[src/rtl/mux_param_reg_if.sv]
// Handshake and data bundle for mux_param_reg: N valid/ready input channels
// and one registered valid/ready output channel.
interface mux_param_reg_if #(
    parameter int unsigned LARGURA    = 4,
    parameter int unsigned N_ENTRADAS = 8,
    parameter int unsigned SEL_W      = $clog2(N_ENTRADAS)
) ();
    logic [N_ENTRADAS*LARGURA-1:0] entradas;
    logic [N_ENTRADAS-1:0]         validos;
    logic [N_ENTRADAS-1:0]         prontos;
    logic                          modo;
    logic [SEL_W-1:0]              selecao;
    logic [LARGURA-1:0]            saida;
    logic [SEL_W-1:0]              canal;
    logic                          saida_valida;
    logic                          saida_pronta;

    modport master (
        output entradas, validos, modo, selecao, saida_pronta,
        input  prontos, saida, canal, saida_valida
    );

    modport slave (
        input  entradas, validos, modo, selecao, saida_pronta,
        output prontos, saida, canal, saida_valida
    );
endinterface

[src/rtl/mux_param_reg.sv]
// N-channel registered selector: fixed selection or round-robin arbitration,
// valid/ready on every input channel and on the single output.
module mux_param_reg #(
    parameter int unsigned LARGURA    = 4,
    parameter int unsigned N_ENTRADAS = 8,
    parameter int unsigned SEL_W      = $clog2(N_ENTRADAS)
) (
    input logic           clk,
    input logic           rst_n,
    mux_param_reg_if.slave bus
);
    typedef logic [SEL_W-1:0] idx_t;

    logic [LARGURA-1:0] dados [N_ENTRADAS];
    logic [LARGURA-1:0] saida_q, saida_d;
    idx_t               canal_q, canal_d;
    idx_t               ptr_q, ptr_d;
    logic               valida_q, valida_d;

    logic               livre;
    logic               tem_grant;
    logic               transfer;
    idx_t               g;
    int unsigned        rr_idx;

    for (genvar i = 0; i < N_ENTRADAS; i++) begin : g_unpack
        assign dados[i] = bus.entradas[i*LARGURA +: LARGURA];
    end

    // Candidate selection; the round-robin scan starts at ptr_q and wraps.
    always_comb begin
        tem_grant = 1'b0;
        g         = '0;
        rr_idx    = 0;
        if (bus.modo) begin
            for (int unsigned k = 0; k < N_ENTRADAS; k++) begin
                rr_idx = (32'(ptr_q) + k) % N_ENTRADAS;
                if (!tem_grant && bus.validos[idx_t'(rr_idx)]) begin
                    tem_grant = 1'b1;
                    g         = idx_t'(rr_idx);
                end
            end
        end else if ({1'b0, bus.selecao} < (SEL_W+1)'(N_ENTRADAS)) begin
            if (bus.validos[bus.selecao]) begin
                tem_grant = 1'b1;
                g         = bus.selecao;
            end
        end
    end

    assign livre       = !valida_q || bus.saida_pronta;
    assign transfer    = rst_n && livre && tem_grant;
    assign bus.prontos = transfer ? (N_ENTRADAS'(1) << g) : '0;

    always_comb begin
        saida_d  = saida_q;
        canal_d  = canal_q;
        ptr_d    = ptr_q;
        valida_d = valida_q;
        if (transfer) begin
            saida_d  = dados[g];
            canal_d  = g;
            valida_d = 1'b1;
            if (bus.modo) begin
                ptr_d = (g == idx_t'(N_ENTRADAS - 1)) ? '0 : g + idx_t'(1);
            end
        end else if (valida_q && bus.saida_pronta) begin
            valida_d = 1'b0;
        end
    end

    always_ff @(posedge clk or negedge rst_n) begin
        if (!rst_n) begin
            saida_q  <= '0;
            canal_q  <= '0;
            ptr_q    <= '0;
            valida_q <= 1'b0;
        end else begin
            saida_q  <= saida_d;
            canal_q  <= canal_d;
            ptr_q    <= ptr_d;
            valida_q <= valida_d;
        end
    end

    assign bus.saida        = saida_q;
    assign bus.canal        = canal_q;
    assign bus.saida_valida = valida_q;
endmodule

[src/flat_wrapper.sv]
// flat-port wrapper written by rule: the top's interface ports become plain ports
module mux_param_reg_flat 
#(
    parameter int unsigned LARGURA    = 4,
    parameter int unsigned N_ENTRADAS = 8,
    parameter int unsigned SEL_W      = $clog2(N_ENTRADAS)
)
  (clk, rst_n, bus_entradas, bus_validos, bus_modo, bus_selecao, bus_saida_pronta, bus_prontos, bus_saida, bus_canal, bus_saida_valida);
  mux_param_reg_if #(.LARGURA(LARGURA), .N_ENTRADAS(N_ENTRADAS), .SEL_W(SEL_W)) bus_i ();
  input logic clk;
  input logic rst_n;
  input wire logic [$bits(bus_i.entradas)-1:0] bus_entradas;
  input wire logic [$bits(bus_i.validos)-1:0] bus_validos;
  input wire logic [$bits(bus_i.modo)-1:0] bus_modo;
  input wire logic [$bits(bus_i.selecao)-1:0] bus_selecao;
  input wire logic [$bits(bus_i.saida_pronta)-1:0] bus_saida_pronta;
  output wire logic [$bits(bus_i.prontos)-1:0] bus_prontos;
  output wire logic [$bits(bus_i.saida)-1:0] bus_saida;
  output wire logic [$bits(bus_i.canal)-1:0] bus_canal;
  output wire logic [$bits(bus_i.saida_valida)-1:0] bus_saida_valida;
  assign bus_i.entradas = bus_entradas;
  assign bus_i.validos = bus_validos;
  assign bus_i.modo = bus_modo;
  assign bus_i.selecao = bus_selecao;
  assign bus_i.saida_pronta = bus_saida_pronta;
  assign bus_prontos = bus_i.prontos;
  assign bus_saida = bus_i.saida;
  assign bus_canal = bus_i.canal;
  assign bus_saida_valida = bus_i.saida_valida;
  mux_param_reg #(.LARGURA(LARGURA), .N_ENTRADAS(N_ENTRADAS), .SEL_W(SEL_W)) u_core (.clk(clk), .rst_n(rst_n), .bus(bus_i));
endmodule
[config.mk]
export PLATFORM = ihp-sg13g2
export DESIGN_NAME = mux_param_reg_flat
export DESIGN_NICKNAME = d
export VERILOG_FILES = /design/src/rtl/mux_param_reg_if.sv /design/src/rtl/mux_param_reg.sv /design/src/flat_wrapper.sv
export SDC_FILE = /design/constraint.sdc
export NUM_CORES = 1
export LEC_CHECK = 0
export ABC_AREA = 1
export ABC_CLOCK_PERIOD_IN_PS = 2200
export BUFFER_PORTS_ARGS = -buffer_cell sg13g2_buf_4
export CORE_MARGIN = 24
export CORE_UTILIZATION = 25
export DETAILED_ROUTE_END_ITERATION = 16
export SETUP_SLACK_MARGIN = 0.5
export SLEW_MARGIN = 10
export SYNTH_ARGS = -nofsm -noshare
export SYNTH_HDL_FRONTEND = slang
export SYNTH_SLANG_ARGS = --single-unit
[constraint.sdc]
create_clock -name clk -period 2.2 [get_ports clk]
set_input_delay 0.22 -clock clk [delete_from_list [all_inputs] [get_ports clk]]
set_output_delay 0.22 -clock clk [all_outputs]
set_load 0.05 [all_outputs]
Word-level counts from Yosys, hierarchy flattened. Index checks and enable logic that the tools add are counted.

Bits of input ports: 47. Output and inout bits: 16. Word-level logic and storage cells: 98. Bits in registers: 11.

Eq/ne operators: 1. Bitwise operators: 1. Shift-type cells: 1. Reduce and logical (&&, ||, !) cells: 21. Muxes and demuxes: 52. Order comparisons: 10. Add/subtract/negate cells: 8.

Operators with widths (number): $lt 3x4->1 const B (9); $mux 3 (11); $mux 1 (28); $bmux 1 s3 (9); $add 3x3->3 const B (4); $bmux 4 s3 (1); $logic_and 1x1->1 (10); $logic_not 1->1 (8); $mux 4 (2); $mux 8 (1); $shl 1x3->8 const A (1); $add 3x1->3 const B (2); $add 3x2->3 const B (2); $ge 4x4->1 const B (1); $not 3->4 (1); $eq 3x3->1 const B (1); $reduce_and 2->1 (1); $reduce_bool 2->1 (1); $logic_or 1x1->1 (1).

Depth between registers and ports, before layout. Gate-level depths: netlist of run 1.

Depth after elaboration: 36. Depth in mapped cells: 24. Mapped depth without buffers: 23.

Worst setup path before layout of run 1. OpenSTA, ideal clock, no wires.

Path type: reg-to-output. From: reg u_core.ptr_q[1]. To: out bus_prontos[1]. Path buffers: 2. Arrival time: 1.887 ns. Path slack: 0.093 ns. Required time: 1.980 ns. Cell stages (with the launch flop): 17. Cell sequence: dfrbpq_1 buf_16 xnor2_1 a21oi_2 nand2_2 nand2_2 nor3_2 nand2_2 o21ai_1 nand2b_1 nor2_1 nor2_1 a21oi_1 buf_4 nor2_2 inv_1 nor2_1.

Longest elaborated chain between the ends: 34. Elaborated cells between the ends (all ways): 65. Those cells by class: add/sub: 7; shift: 1; mux: 42; reduce/logical: 15.

RTL lines: start: declaration (RTL line mux_param_reg.sv:17) `idx_t ptr_q, ptr_d;`; start signal: assignment (RTL line mux_param_reg.sv:81) `ptr_q <= ptr_d;`; parallel branches: the longest is 33 deep, another holds $add 3x1->3; $mux 8 * (RTL line mux_param_reg.sv:53) `assign bus.prontos = transfer ? (N_ENTRADAS'(1) << g) : '0;`; end: declaration (RTL line flat_wrapper.sv:17) `output wire logic [$bits(bus_i.prontos)-1:0] bus_prontos;`.

Every way passes the cells marked *. The select of a mux whose other input is x is not followed.

Worst setup path in the final report of run 1.
From: reg u_core.ptr_q[0]. To: out bus_prontos[1].

Same word-level chain as after synthesis.

==> impl_metrics.csv, run 1 <==
group,metric,value,unit
setup_path,r2r_slack,-0.03,ns
detailed_routing,routed_via_density,5.42,
cts,numCtsBuffers,3,
setup_path,reg2reg_from,"u_core.ptr_q[0]",
final_layout,fin_cells,442,
floorplan,n_tap_cell,0,
sta,rsz0062_at_grt,"true",
cts,clk_pin_slew,0.04,ns
placement,dp.cells,396,
detailed_routing,wl,9700,um
sta,finalCritPeriodShare,103,%
sta,worst_pin_slew,0.224,ns
sta,finalClockSkew,0.00124,ns
cts,clock_sinks,11,
floorplan,fp.dieW,157,um
cts,hold_buffers,0,
sta,relSlewSlack,91.1,%
floorplan,ios,63,
synth,yosysSeqAreaShare,18.2,%
cts,cts-root-buf,"buf_4",
global_route,antenna_found_initial,0,
synth,syn_nets,351,
synth,yosys_warnings,1,
detailed_routing,metal2_length,5320,um
synth,ys_types,26,
setup_path,required,1.98,ns
synth,syn-cell-area,2960,sq um
placement,port_buffers,62,
detailed_routing,drtPass1Iterations,4,
sta,maxSlewViolCount,0,
worst_hold_path,min_path_type,"in -> async",
setup_path,cp.arrival,2.06,ns
run_status,status,"complete, but fails checks",
global_route,grt_first_pass_wirelength,14300,um
detailed_routing,ant_nets,0,
floorplan,dieArea,24600,sq um
floorplan,coreArea,11500,sq um
final_layout,nets,490,
detailed_routing,drc,0,
cts,clkLatencyLatePin,0.17,ns
final_layout,fillCellCount,754,
placement,dpl.hpwl,7590,um
detailed_routing,drtIter0Drc,174,
global_route,grt_overflow_total,0,
sta,drv_fanout,0,
floorplan,die_height,157,um
placement,place.gp.congestion,0.542,
detailed_routing,wl_metal4,498,um
cts,htreeDepth,1,
sta,setup_viol,8,
final_layout,area_growth,62.7,%
sta,min_period,2.28,ns
cts,cts_tree,"done",
detailed_routing,wl_per_cell,21.9,um
setup_path,worstReg2RegEnd,"u_core.bus.saida[1]",
final_layout,drive_gt1_share,37.8,%
sta,fmax,439,MHz
flow_run,cap_viol_max_count,0,
final_layout,mostFrequentLayoutCells,"nand2_1, buf_4, buf_1",
placement,pre_cts_ws,-0.0562,ns
setup_path,end_kind,"output port",
final_layout,antenna_cells,0,
run_status,violations,"setup timing",
floorplan,start_util,25.8,%
detailed_routing,via_count,2396,
setup_path,ff2ff_path_depth,24,
global_route,grt_max_degree,9,
final_layout,final_common_cell,"nand2_1",
synth,synthCells,304,
global_route,gr-usage-all-layers,5.03,%
sta,layout_setup_ws,-0.0758,ns
setup_path,path_class,"reg -> out",
setup_path,startpoint_type,"flop",
cts,cts_max_path_buffers,2,
detailed_routing,dr_wl_metal3,3880,um
synth,ys_seq_elements,11,
sta,hold_viol_final,0,
floorplan,num_rows,28,
setup_path,path_max_fanout,7,
global_route,grt_pass1_vias,2299,
sta,setup_tns,-0.355,ns
synth,syn_avg_cell_area,9.73,sq um
-- sequential cells by signal (all words and copies together) (netlist names) --
register,cells
u_core.bus.canal,3
u_core.bus.saida_valida,1
u_core.ptr_q,3
u_core.bus.saida,4
-- logic make-up after synthesis --
logic type | share of synthesized area (%)
buffers and inverters | 10.1
AO/OA/AOI/OAI | 11.3
XOR/XNOR | 2.45
flip-flops | 18.2
AND/OR/NAND/NOR | 57.9
-- worst max path at each step --
stage | startpoint | to | depth (start not counted)
3_5_place_dp | u_core.ptr_q[0] | u_core.bus.saida[1] | 23
4_1_cts | u_core.ptr_q[0] | bus_prontos[3] | 18
6_report | u_core.ptr_q[0] | bus_prontos[1] | 20
3_3_place_gp | u_core.ptr_q[0] | u_core.bus.saida[1] | 23
5_1_grt | u_core.ptr_q[0] | bus_prontos[1] | 20
2_1_floorplan | u_core.ptr_q[1] | bus_prontos[1] | 16
-- layer usage --
metal | share of wire (%) | GRT usage (%)
Metal2 | 55 | 13.2
Metal3 | 40 | 7.46
Metal4 | 5.1 | 0.0937
Metal5 | 0 | 0
-- layout make-up --
class                   count  area (sq um)  area share [%]
inverters                  33           194            4.03
flip-flops and latches     11           543            11.3
multi-input cells         254          2310            48.0
repair buffers            140          1720            35.7
clock inverters             1          5.44           0.113
clock buffers               3          43.5           0.904
-- critical path, stage by stage, from the launching register on --
cell      delay [ns]
dfrbpq_2        0.22
buf_8           0.10
buf_8           0.08
nand2_1         0.04
nand3_1         0.10
nand3_1         0.10
inv_1           0.07
nor2_2          0.09
nand3_1         0.12
nor3_2          0.09
nand3_1         0.11
buf_1           0.10
nand2_1         0.06
nor2_2          0.05
nor2_2          0.06
a21oi_2         0.09
buf_8           0.10
nor2_2          0.07
inv_2           0.05
nor2_2          0.08
buf_8           0.11
-- Yosys cell counts --
| master | instances | share of area, % |
|---|---|---|
| a21oi_2 | 1 | 0.49 |
| xor2_1 | 1 | 0.49 |
| inv_1 | 30 | 5.5 |
| buf_2 | 1 | 0.31 |
| nor3_2 | 2 | 1.1 |
| nand4_1 | 1 | 0.37 |
| buf_16 | 1 | 1.5 |
| inv_2 | 3 | 0.74 |
| nand2_1 | 104 | 26 |
| buf_8 | 1 | 0.80 |
| buf_4 | 2 | 0.98 |
| a21oi_1 | 18 | 5.5 |
| nor2_1 | 44 | 11 |
| a21o_1 | 1 | 0.43 |
| nand3_1 | 33 | 10 |
| buf_1 | 1 | 0.25 |
| dfrbpq_1 | 11 | 18 |
| o21ai_1 | 16 | 4.9 |
| nor2_2 | 3 | 1.1 |
| nand2_2 | 9 | 3.3 |
| nand2b_1 | 3 | 0.92 |
| xnor2_1 | 4 | 2.0 |
| nor2b_1 | 10 | 3.1 |
| nand3b_1 | 2 | 0.86 |
| nor3_1 | 1 | 0.31 |
| and3_2 | 1 | 0.43 |
-- what timing repair did --
| item | in CTS | in global routing |
|---|---|---|
| setup endpoints to repair | 19 | 19 |
| setup buffers | 28 | 14 |
| pin swaps | 21 | 29 |
| resized for setup | 37 | 33 |
-- through the flow --
| stage | utilization (%) | hold slack (ns) | cell area (sq um) |
|---|---|---|---|
| after floorplan | - | 0.317 | 3010 |
| after global placement | 35.7 | 0.290 | 4100 |
| after detailed placement | 35.7 | 0.290 | 4100 |
| after CTS | 40.0 | 0.238 | 4590 |
| after global routing | 41.9 | 0.237 | 4820 |
| final | 41.9 | 0.241 | 4820 |
Power of run 1 is not shown: default switching activity piles up to over one toggle a cycle in this logic, so the estimate is an artifact.
==> run 2: changes to the inputs <==
--- a/config.mk
+++ b/config.mk
@@ -9,8 +9,9 @@
 export ABC_CLOCK_PERIOD_IN_PS = 2200
 export BUFFER_PORTS_ARGS = -buffer_cell sg13g2_buf_4
 export CORE_MARGIN = 24
-export CORE_UTILIZATION = 25
+export CORE_UTILIZATION = 54
 export DETAILED_ROUTE_END_ITERATION = 16
+export PLACE_DENSITY = 0.83
 export SETUP_SLACK_MARGIN = 0.5
 export SLEW_MARGIN = 10
 export SYNTH_ARGS = -nofsm -noshare
==> impl_metrics.csv, run 2 (synthesis gave the netlist of run 1 again) <==
group,metric,value,unit
final_layout,antenna_cells,0,
setup_path,critPathBufInv,5,
sta,layout_setup_ws,-0.396,ns
global_route,gr-usage-all-layers,9.16,%
sta,rsz0062_at_grt,"true",
detailed_routing,routed_via_density,6.62,
cts,numCtsBuffers,3,
floorplan,dieArea,14900,sq um
setup_path,path_common_cell,"nand2_2",
sta,worst_pin_slew,0.244,ns
setup_path,path_max_fanout,8,
floorplan,coreArea,5030,sq um
placement,dpl.hpwl,7340,um
setup_path,end_kind,"flop",
detailed_routing,ant_nets,0,
sta,maxSlewViolCount,0,
final_layout,drive_gt1_share,38.6,%
detailed_routing,drtIter0Drc,434,
placement,pre_cts_ws,-0.0286,ns
setup_path,cp_top_family,"simple AND/OR/NAND/NOR gates",
detailed_routing,wl,13700,um
cts,cts_max_path_buffers,2,
global_route,antenna_found_initial,0,
worst_hold_path,min_path_type,"in -> async",
global_route,grt_overflow_total,0,
detailed_routing,drtPass1Iterations,5,
sta,fmax,385,MHz
global_route,grt_pass1_vias,2342,
floorplan,start_util,58.8,%
global_route,grt_first_pass_wirelength,15100,um
floorplan,die_height,122,um
sta,drv_fanout,0,
placement,port_buffers,62,
final_layout,mostFrequentLayoutCells,"nand2_1, buf_4, buf_1",
detailed_routing,wl_per_cell,31.3,um
floorplan,n_tap_cell,0,
cts,hold_buffers,0,
final_layout,nets,486,
setup_path,path_cells,"inv_4, buf_8, nand2_1, nand3_1, nand2_1, nor2_2, nor2_1, inv_1, nor3_2, nand3_1, nand2_2, nand2_2, nand2_2, nand2_2, nand2_2, buf_2, buf_8, nand3_1, nand2_1, nor2_1, nand2b_1, nand3_1, nand2_1",
setup_path,startpoint_type,"flop",
final_layout,final_common_cell,"nand2_1",
run_status,violations,"setup timing",
placement,place.gp.congestion,0.559,
sta,relSlewSlack,90.3,%
detailed_routing,via_count,2901,
sta,finalClockSkew,0.00996,ns
cts,clkLatencyLatePin,0.18,ns
setup_path,critPathMaxStageDelay,0.25,ns
sta,setup_viol,16,
setup_path,path_class,"reg -> reg",
floorplan,num_rows,18,
final_layout,area_growth,62.7,%
cts,cts_tree,"done",
setup_path,slowest_stage,"dfrbpq_2",
setup_path,required,2.25,ns
flow_run,cap_viol_max_count,0,
cts,htreeDepth,1,
floorplan,ios,63,
cts,clock_sinks,11,
global_route,grt_max_degree,9,
cts,clk_pin_slew,0.06,ns
final_layout,largest_register_ffs,4,
sta,hold_viol_final,0,
detailed_routing,drc,0,
setup_path,cp.arrival,2.65,ns
run_status,status,"complete, but fails checks",
cts,cts-root-buf,"buf_4",
floorplan,fp.dieW,122,um
sta,min_period,2.60,ns
sta,finalCritPeriodShare,118,%
[run 2: cell count changes in the layout (fill, tap and decap cells not counted), moves of 2 or more]
cell,change
buf_8,-2
nand2_1,-6
nand2_2,+6
inv_1,-2
nor2_2,-3
nor2_1,+3
[run 2: area by class of cell]
cell class | instances | area (sq um)
Multi-Input combinational cell | 254 | 2320
Timing Repair Buffer | 136 | 1690
Sequential cell | 11 | 543
Fill cell | 80 | 216
Inverter | 33 | 212
Clock buffer | 3 | 43.5
Clock inverter | 1 | 5.44
[run 2: path summary, 6_finish.rpt]
| path | from | depth (start not counted) | end | slack [ns] |
|---|---|---|---|---|
| worst max-delay path | u_core.ptr_q[0] | 23 | u_core.bus.saida[2] | -0.40 |
| worst min-delay path | rst_n | 1 | u_core.bus.saida_valida | 0.24 |
| worst max register to register | u_core.ptr_q[0] | 23 | u_core.bus.saida[2] | -0.40 |
| worst min register to register | u_core.bus.saida[1] | 2 | u_core.bus.saida[1] | 0.31 |
| max in group asynchronous | rst_n | 2 | u_core.bus.saida[3] | 1.65 |
| min in group clk | u_core.bus.saida[1] | 2 | u_core.bus.saida[1] | 0.31 |
[run 2: through the flow]
step	TNS (ns)	hold slack, ns	std cells	util [%]	instance area [sq um]
2_1_floorplan	0	0.317	304	-	3010
3_3_place_gp	0	0.286	376	78.5	3950
3_5_place_dp	-0.0651	0.292	376	78.5	3950
4_1_cts	0	0.242	412	88.9	4470
5_1_grt	-6.20	0.233	438	95.7	4810
6_report	-4.54	0.235	438	95.7	4810
[run 2: what timing repair did]
item	in CTS	in global routing
resized for setup	46	38
cloned	0	0
setup buffers	32	26
pin swaps	31	36
setup endpoints to repair	19	19
[run 2: routing by layer]
layer	GRT usage, %	wire length, um	vias up
Metal3	15.0	5460	345
Metal2	22.0	5850	1317
Metal5	0	27	-
Metal1	-	-	1235
Metal4	0.483	2370	4
Power of run 2 is left out for the same reason.
==> run 3: changes to the inputs <==
--- a/config.mk
+++ b/config.mk
@@ -9,9 +9,9 @@
 export ABC_CLOCK_PERIOD_IN_PS = 2200
 export BUFFER_PORTS_ARGS = -buffer_cell sg13g2_buf_4
 export CORE_MARGIN = 24
-export CORE_UTILIZATION = 54
+export CORE_UTILIZATION = 50
 export DETAILED_ROUTE_END_ITERATION = 16
-export PLACE_DENSITY = 0.83
+export PLACE_DENSITY = 0.77
 export SETUP_SLACK_MARGIN = 0.5
 export SLEW_MARGIN = 10
 export SYNTH_ARGS = -nofsm -noshare
==> impl_metrics.csv, run 3 (synthesis gave the netlist of run 1 again) <==
group,metric,value,unit
sta,drv_fanout,0,
floorplan,ios,63,
cts,clock_sinks,11,
setup_path,startpoint_type,"flop",
floorplan,dieArea,15600,sq um
final_layout,fillCellCount,228,
detailed_routing,drc,0,
final_layout,drive_gt1_share,36.9,%
sta,hold_viol_final,0,
detailed_routing,wl_metal4,710,um
sta,layout_setup_ws,-0.139,ns
floorplan,fp.dieW,125,um
cts,clk_pin_slew,0.05,ns
global_route,grt_first_pass_wirelength,14900,um
detailed_routing,wl_per_cell,24.6,um
cts,htreeDepth,1,
final_layout,nets,471,
sta,finalClockSkew,0.00461,ns
cts,clkLatencyLatePin,0.17,ns
setup_path,path_class,"reg -> out",
cts,cts_tree,"done",
sta,fmax,428,MHz
sta,min_period,2.34,ns
final_layout,mostFrequentLayoutCells,"nand2_1, buf_4, buf_1",
sta,maxSlewViolCount,0,
run_status,violations,"setup timing",
floorplan,num_rows,19,
setup_path,worstReg2RegEnd,"u_core.bus.saida[3]",
sta,worst_pin_slew,0.271,ns
sta,setup_viol,13,
cts,cts-root-buf,"buf_4",
detailed_routing,wl,10400,um
final_layout,area_growth,56.1,%
sta,holdWs,0.248,ns
sta,rsz0062_at_grt,"true",
floorplan,coreArea,5520,sq um
detailed_routing,drtIter0Drc,193,
detailed_routing,via_count,2463,
detailed_routing,metal2_length,5110,um
placement,dpl.hpwl,7260,um
cts,cts_max_path_buffers,2,
floorplan,n_tap_cell,0,
setup_path,r2r_slack,-0.10,ns
final_layout,final_common_cell,"nand2_1",
floorplan,start_util,53.7,%
final_layout,largest_register_ffs,4,
global_route,grt_overflow_total,0,
detailed_routing,ant_nets,0,
setup_path,required,1.98,ns
flow_run,cap_viol_max_count,0,
floorplan,die_height,125,um
run_status,status,"complete, but fails checks",
setup_path,reg2reg_from,"u_core.ptr_q[0]",
global_route,antenna_found_initial,0,
global_route,gr-usage-all-layers,8.25,%
cts,numCtsBuffers,3,
placement,place.gp.congestion,0.538,
detailed_routing,dr_wl_metal3,4600,um
cts,hold_buffers,0,
setup_path,cp.arrival,2.12,ns
global_route,grt_pass1_vias,2423,
placement,port_buffers,62,
detailed_routing,routed_via_density,5.82,
sta,relSlewSlack,89.2,%
detailed_routing,highest_layer,"Metal4",
detailed_routing,drtPass1Iterations,4,
final_layout,antenna_cells,0,
setup_path,ff2ff_path_depth,24,
sta,finalCritPeriodShare,106,%
worst_hold_path,min_path_type,"in -> async",
global_route,grt_max_degree,9,
setup_path,path_max_fanout,7,
setup_path,end_kind,"output port",
run 3: worst max path at each step:
stage / startpoint / endpoint / slack (ns) / cells after the start
2_1_floorplan: u_core.ptr_q[1] / bus_prontos[1] / 0.26 / 16
3_3_place_gp: u_core.ptr_q[0] / bus_prontos[1] / 0.07 / 18
3_5_place_dp: u_core.ptr_q[0] / u_core.bus.saida[1] / -0.004 / 22
4_1_cts: u_core.ptr_q[0] / bus_prontos[1] / 0.09 / 19
5_1_grt: u_core.ptr_q[0] / u_core.bus.saida[3] / -0.25 / 22
6_report: u_core.ptr_q[0] / bus_prontos[6] / -0.14 / 19
run 3: final cells by class:
class                           count  area (sq um)  share of cell area (%)
Timing Repair Buffer              121          1540                    33.3
Multi-Input combinational cell    254          2300                    49.7
Sequential cell                    11           543                    11.7
Clock buffer                        3          43.5                   0.943
Inverter                           33           194                    4.20
Clock inverter                      1          5.44                   0.118
run 3: per-layer routing:
metal / global-route usage, % / vias up
Metal5: 0 / -
Metal4: 0 / 0
Metal3: 13.8 / 113
Metal2: 19.8 / 1148
Metal1: - / 1202
run 3: timing repair:
item | in CTS | in global routing
gates cloned | 0 | 0
endpoints found under the setup margin | 19 | 19
pin swaps | 24 | 19
setup buffers | 35 | 6
resized for setup | 43 | 26
run 3: metrics by stage:
step | utilization, % | TNS [ns] | cells | area [sq um] | worst slack, ns
5_1_grt | 83.8 | -3.19 | 423 | 4620 | -0.255
3_5_place_dp | 71.5 | -0.00371 | 378 | 3950 | -0.00371
4_1_cts | 80.6 | 0 | 417 | 4440 | 0.0877
2_1_floorplan | - | 0 | 304 | 3010 | 0.255
6_report | 83.8 | -1.18 | 423 | 4620 | -0.139
3_3_place_gp | 71.5 | 0 | 378 | 3950 | 0.0672
run 3: critical path: stages, from the launching register on:
cell	delay [ns]
dfrbpq_2	0.22
buf_1	0.09
xor2_1	0.12
buf_2	0.14
nand2_1	0.06
nand2_2	0.07
nand2_2	0.04
nand2_2	0.07
nor3_2	0.17
nand2_2	0.10
nor3_2	0.12
nand3_1	0.13
nand2_1	0.07
nand2_2	0.06
nand2_2	0.05
nand2_2	0.05
nand2_2	0.08
nand2_2	0.11
nor2_2	0.10
buf_8	0.11
Power of run 3 is left out for the same reason.
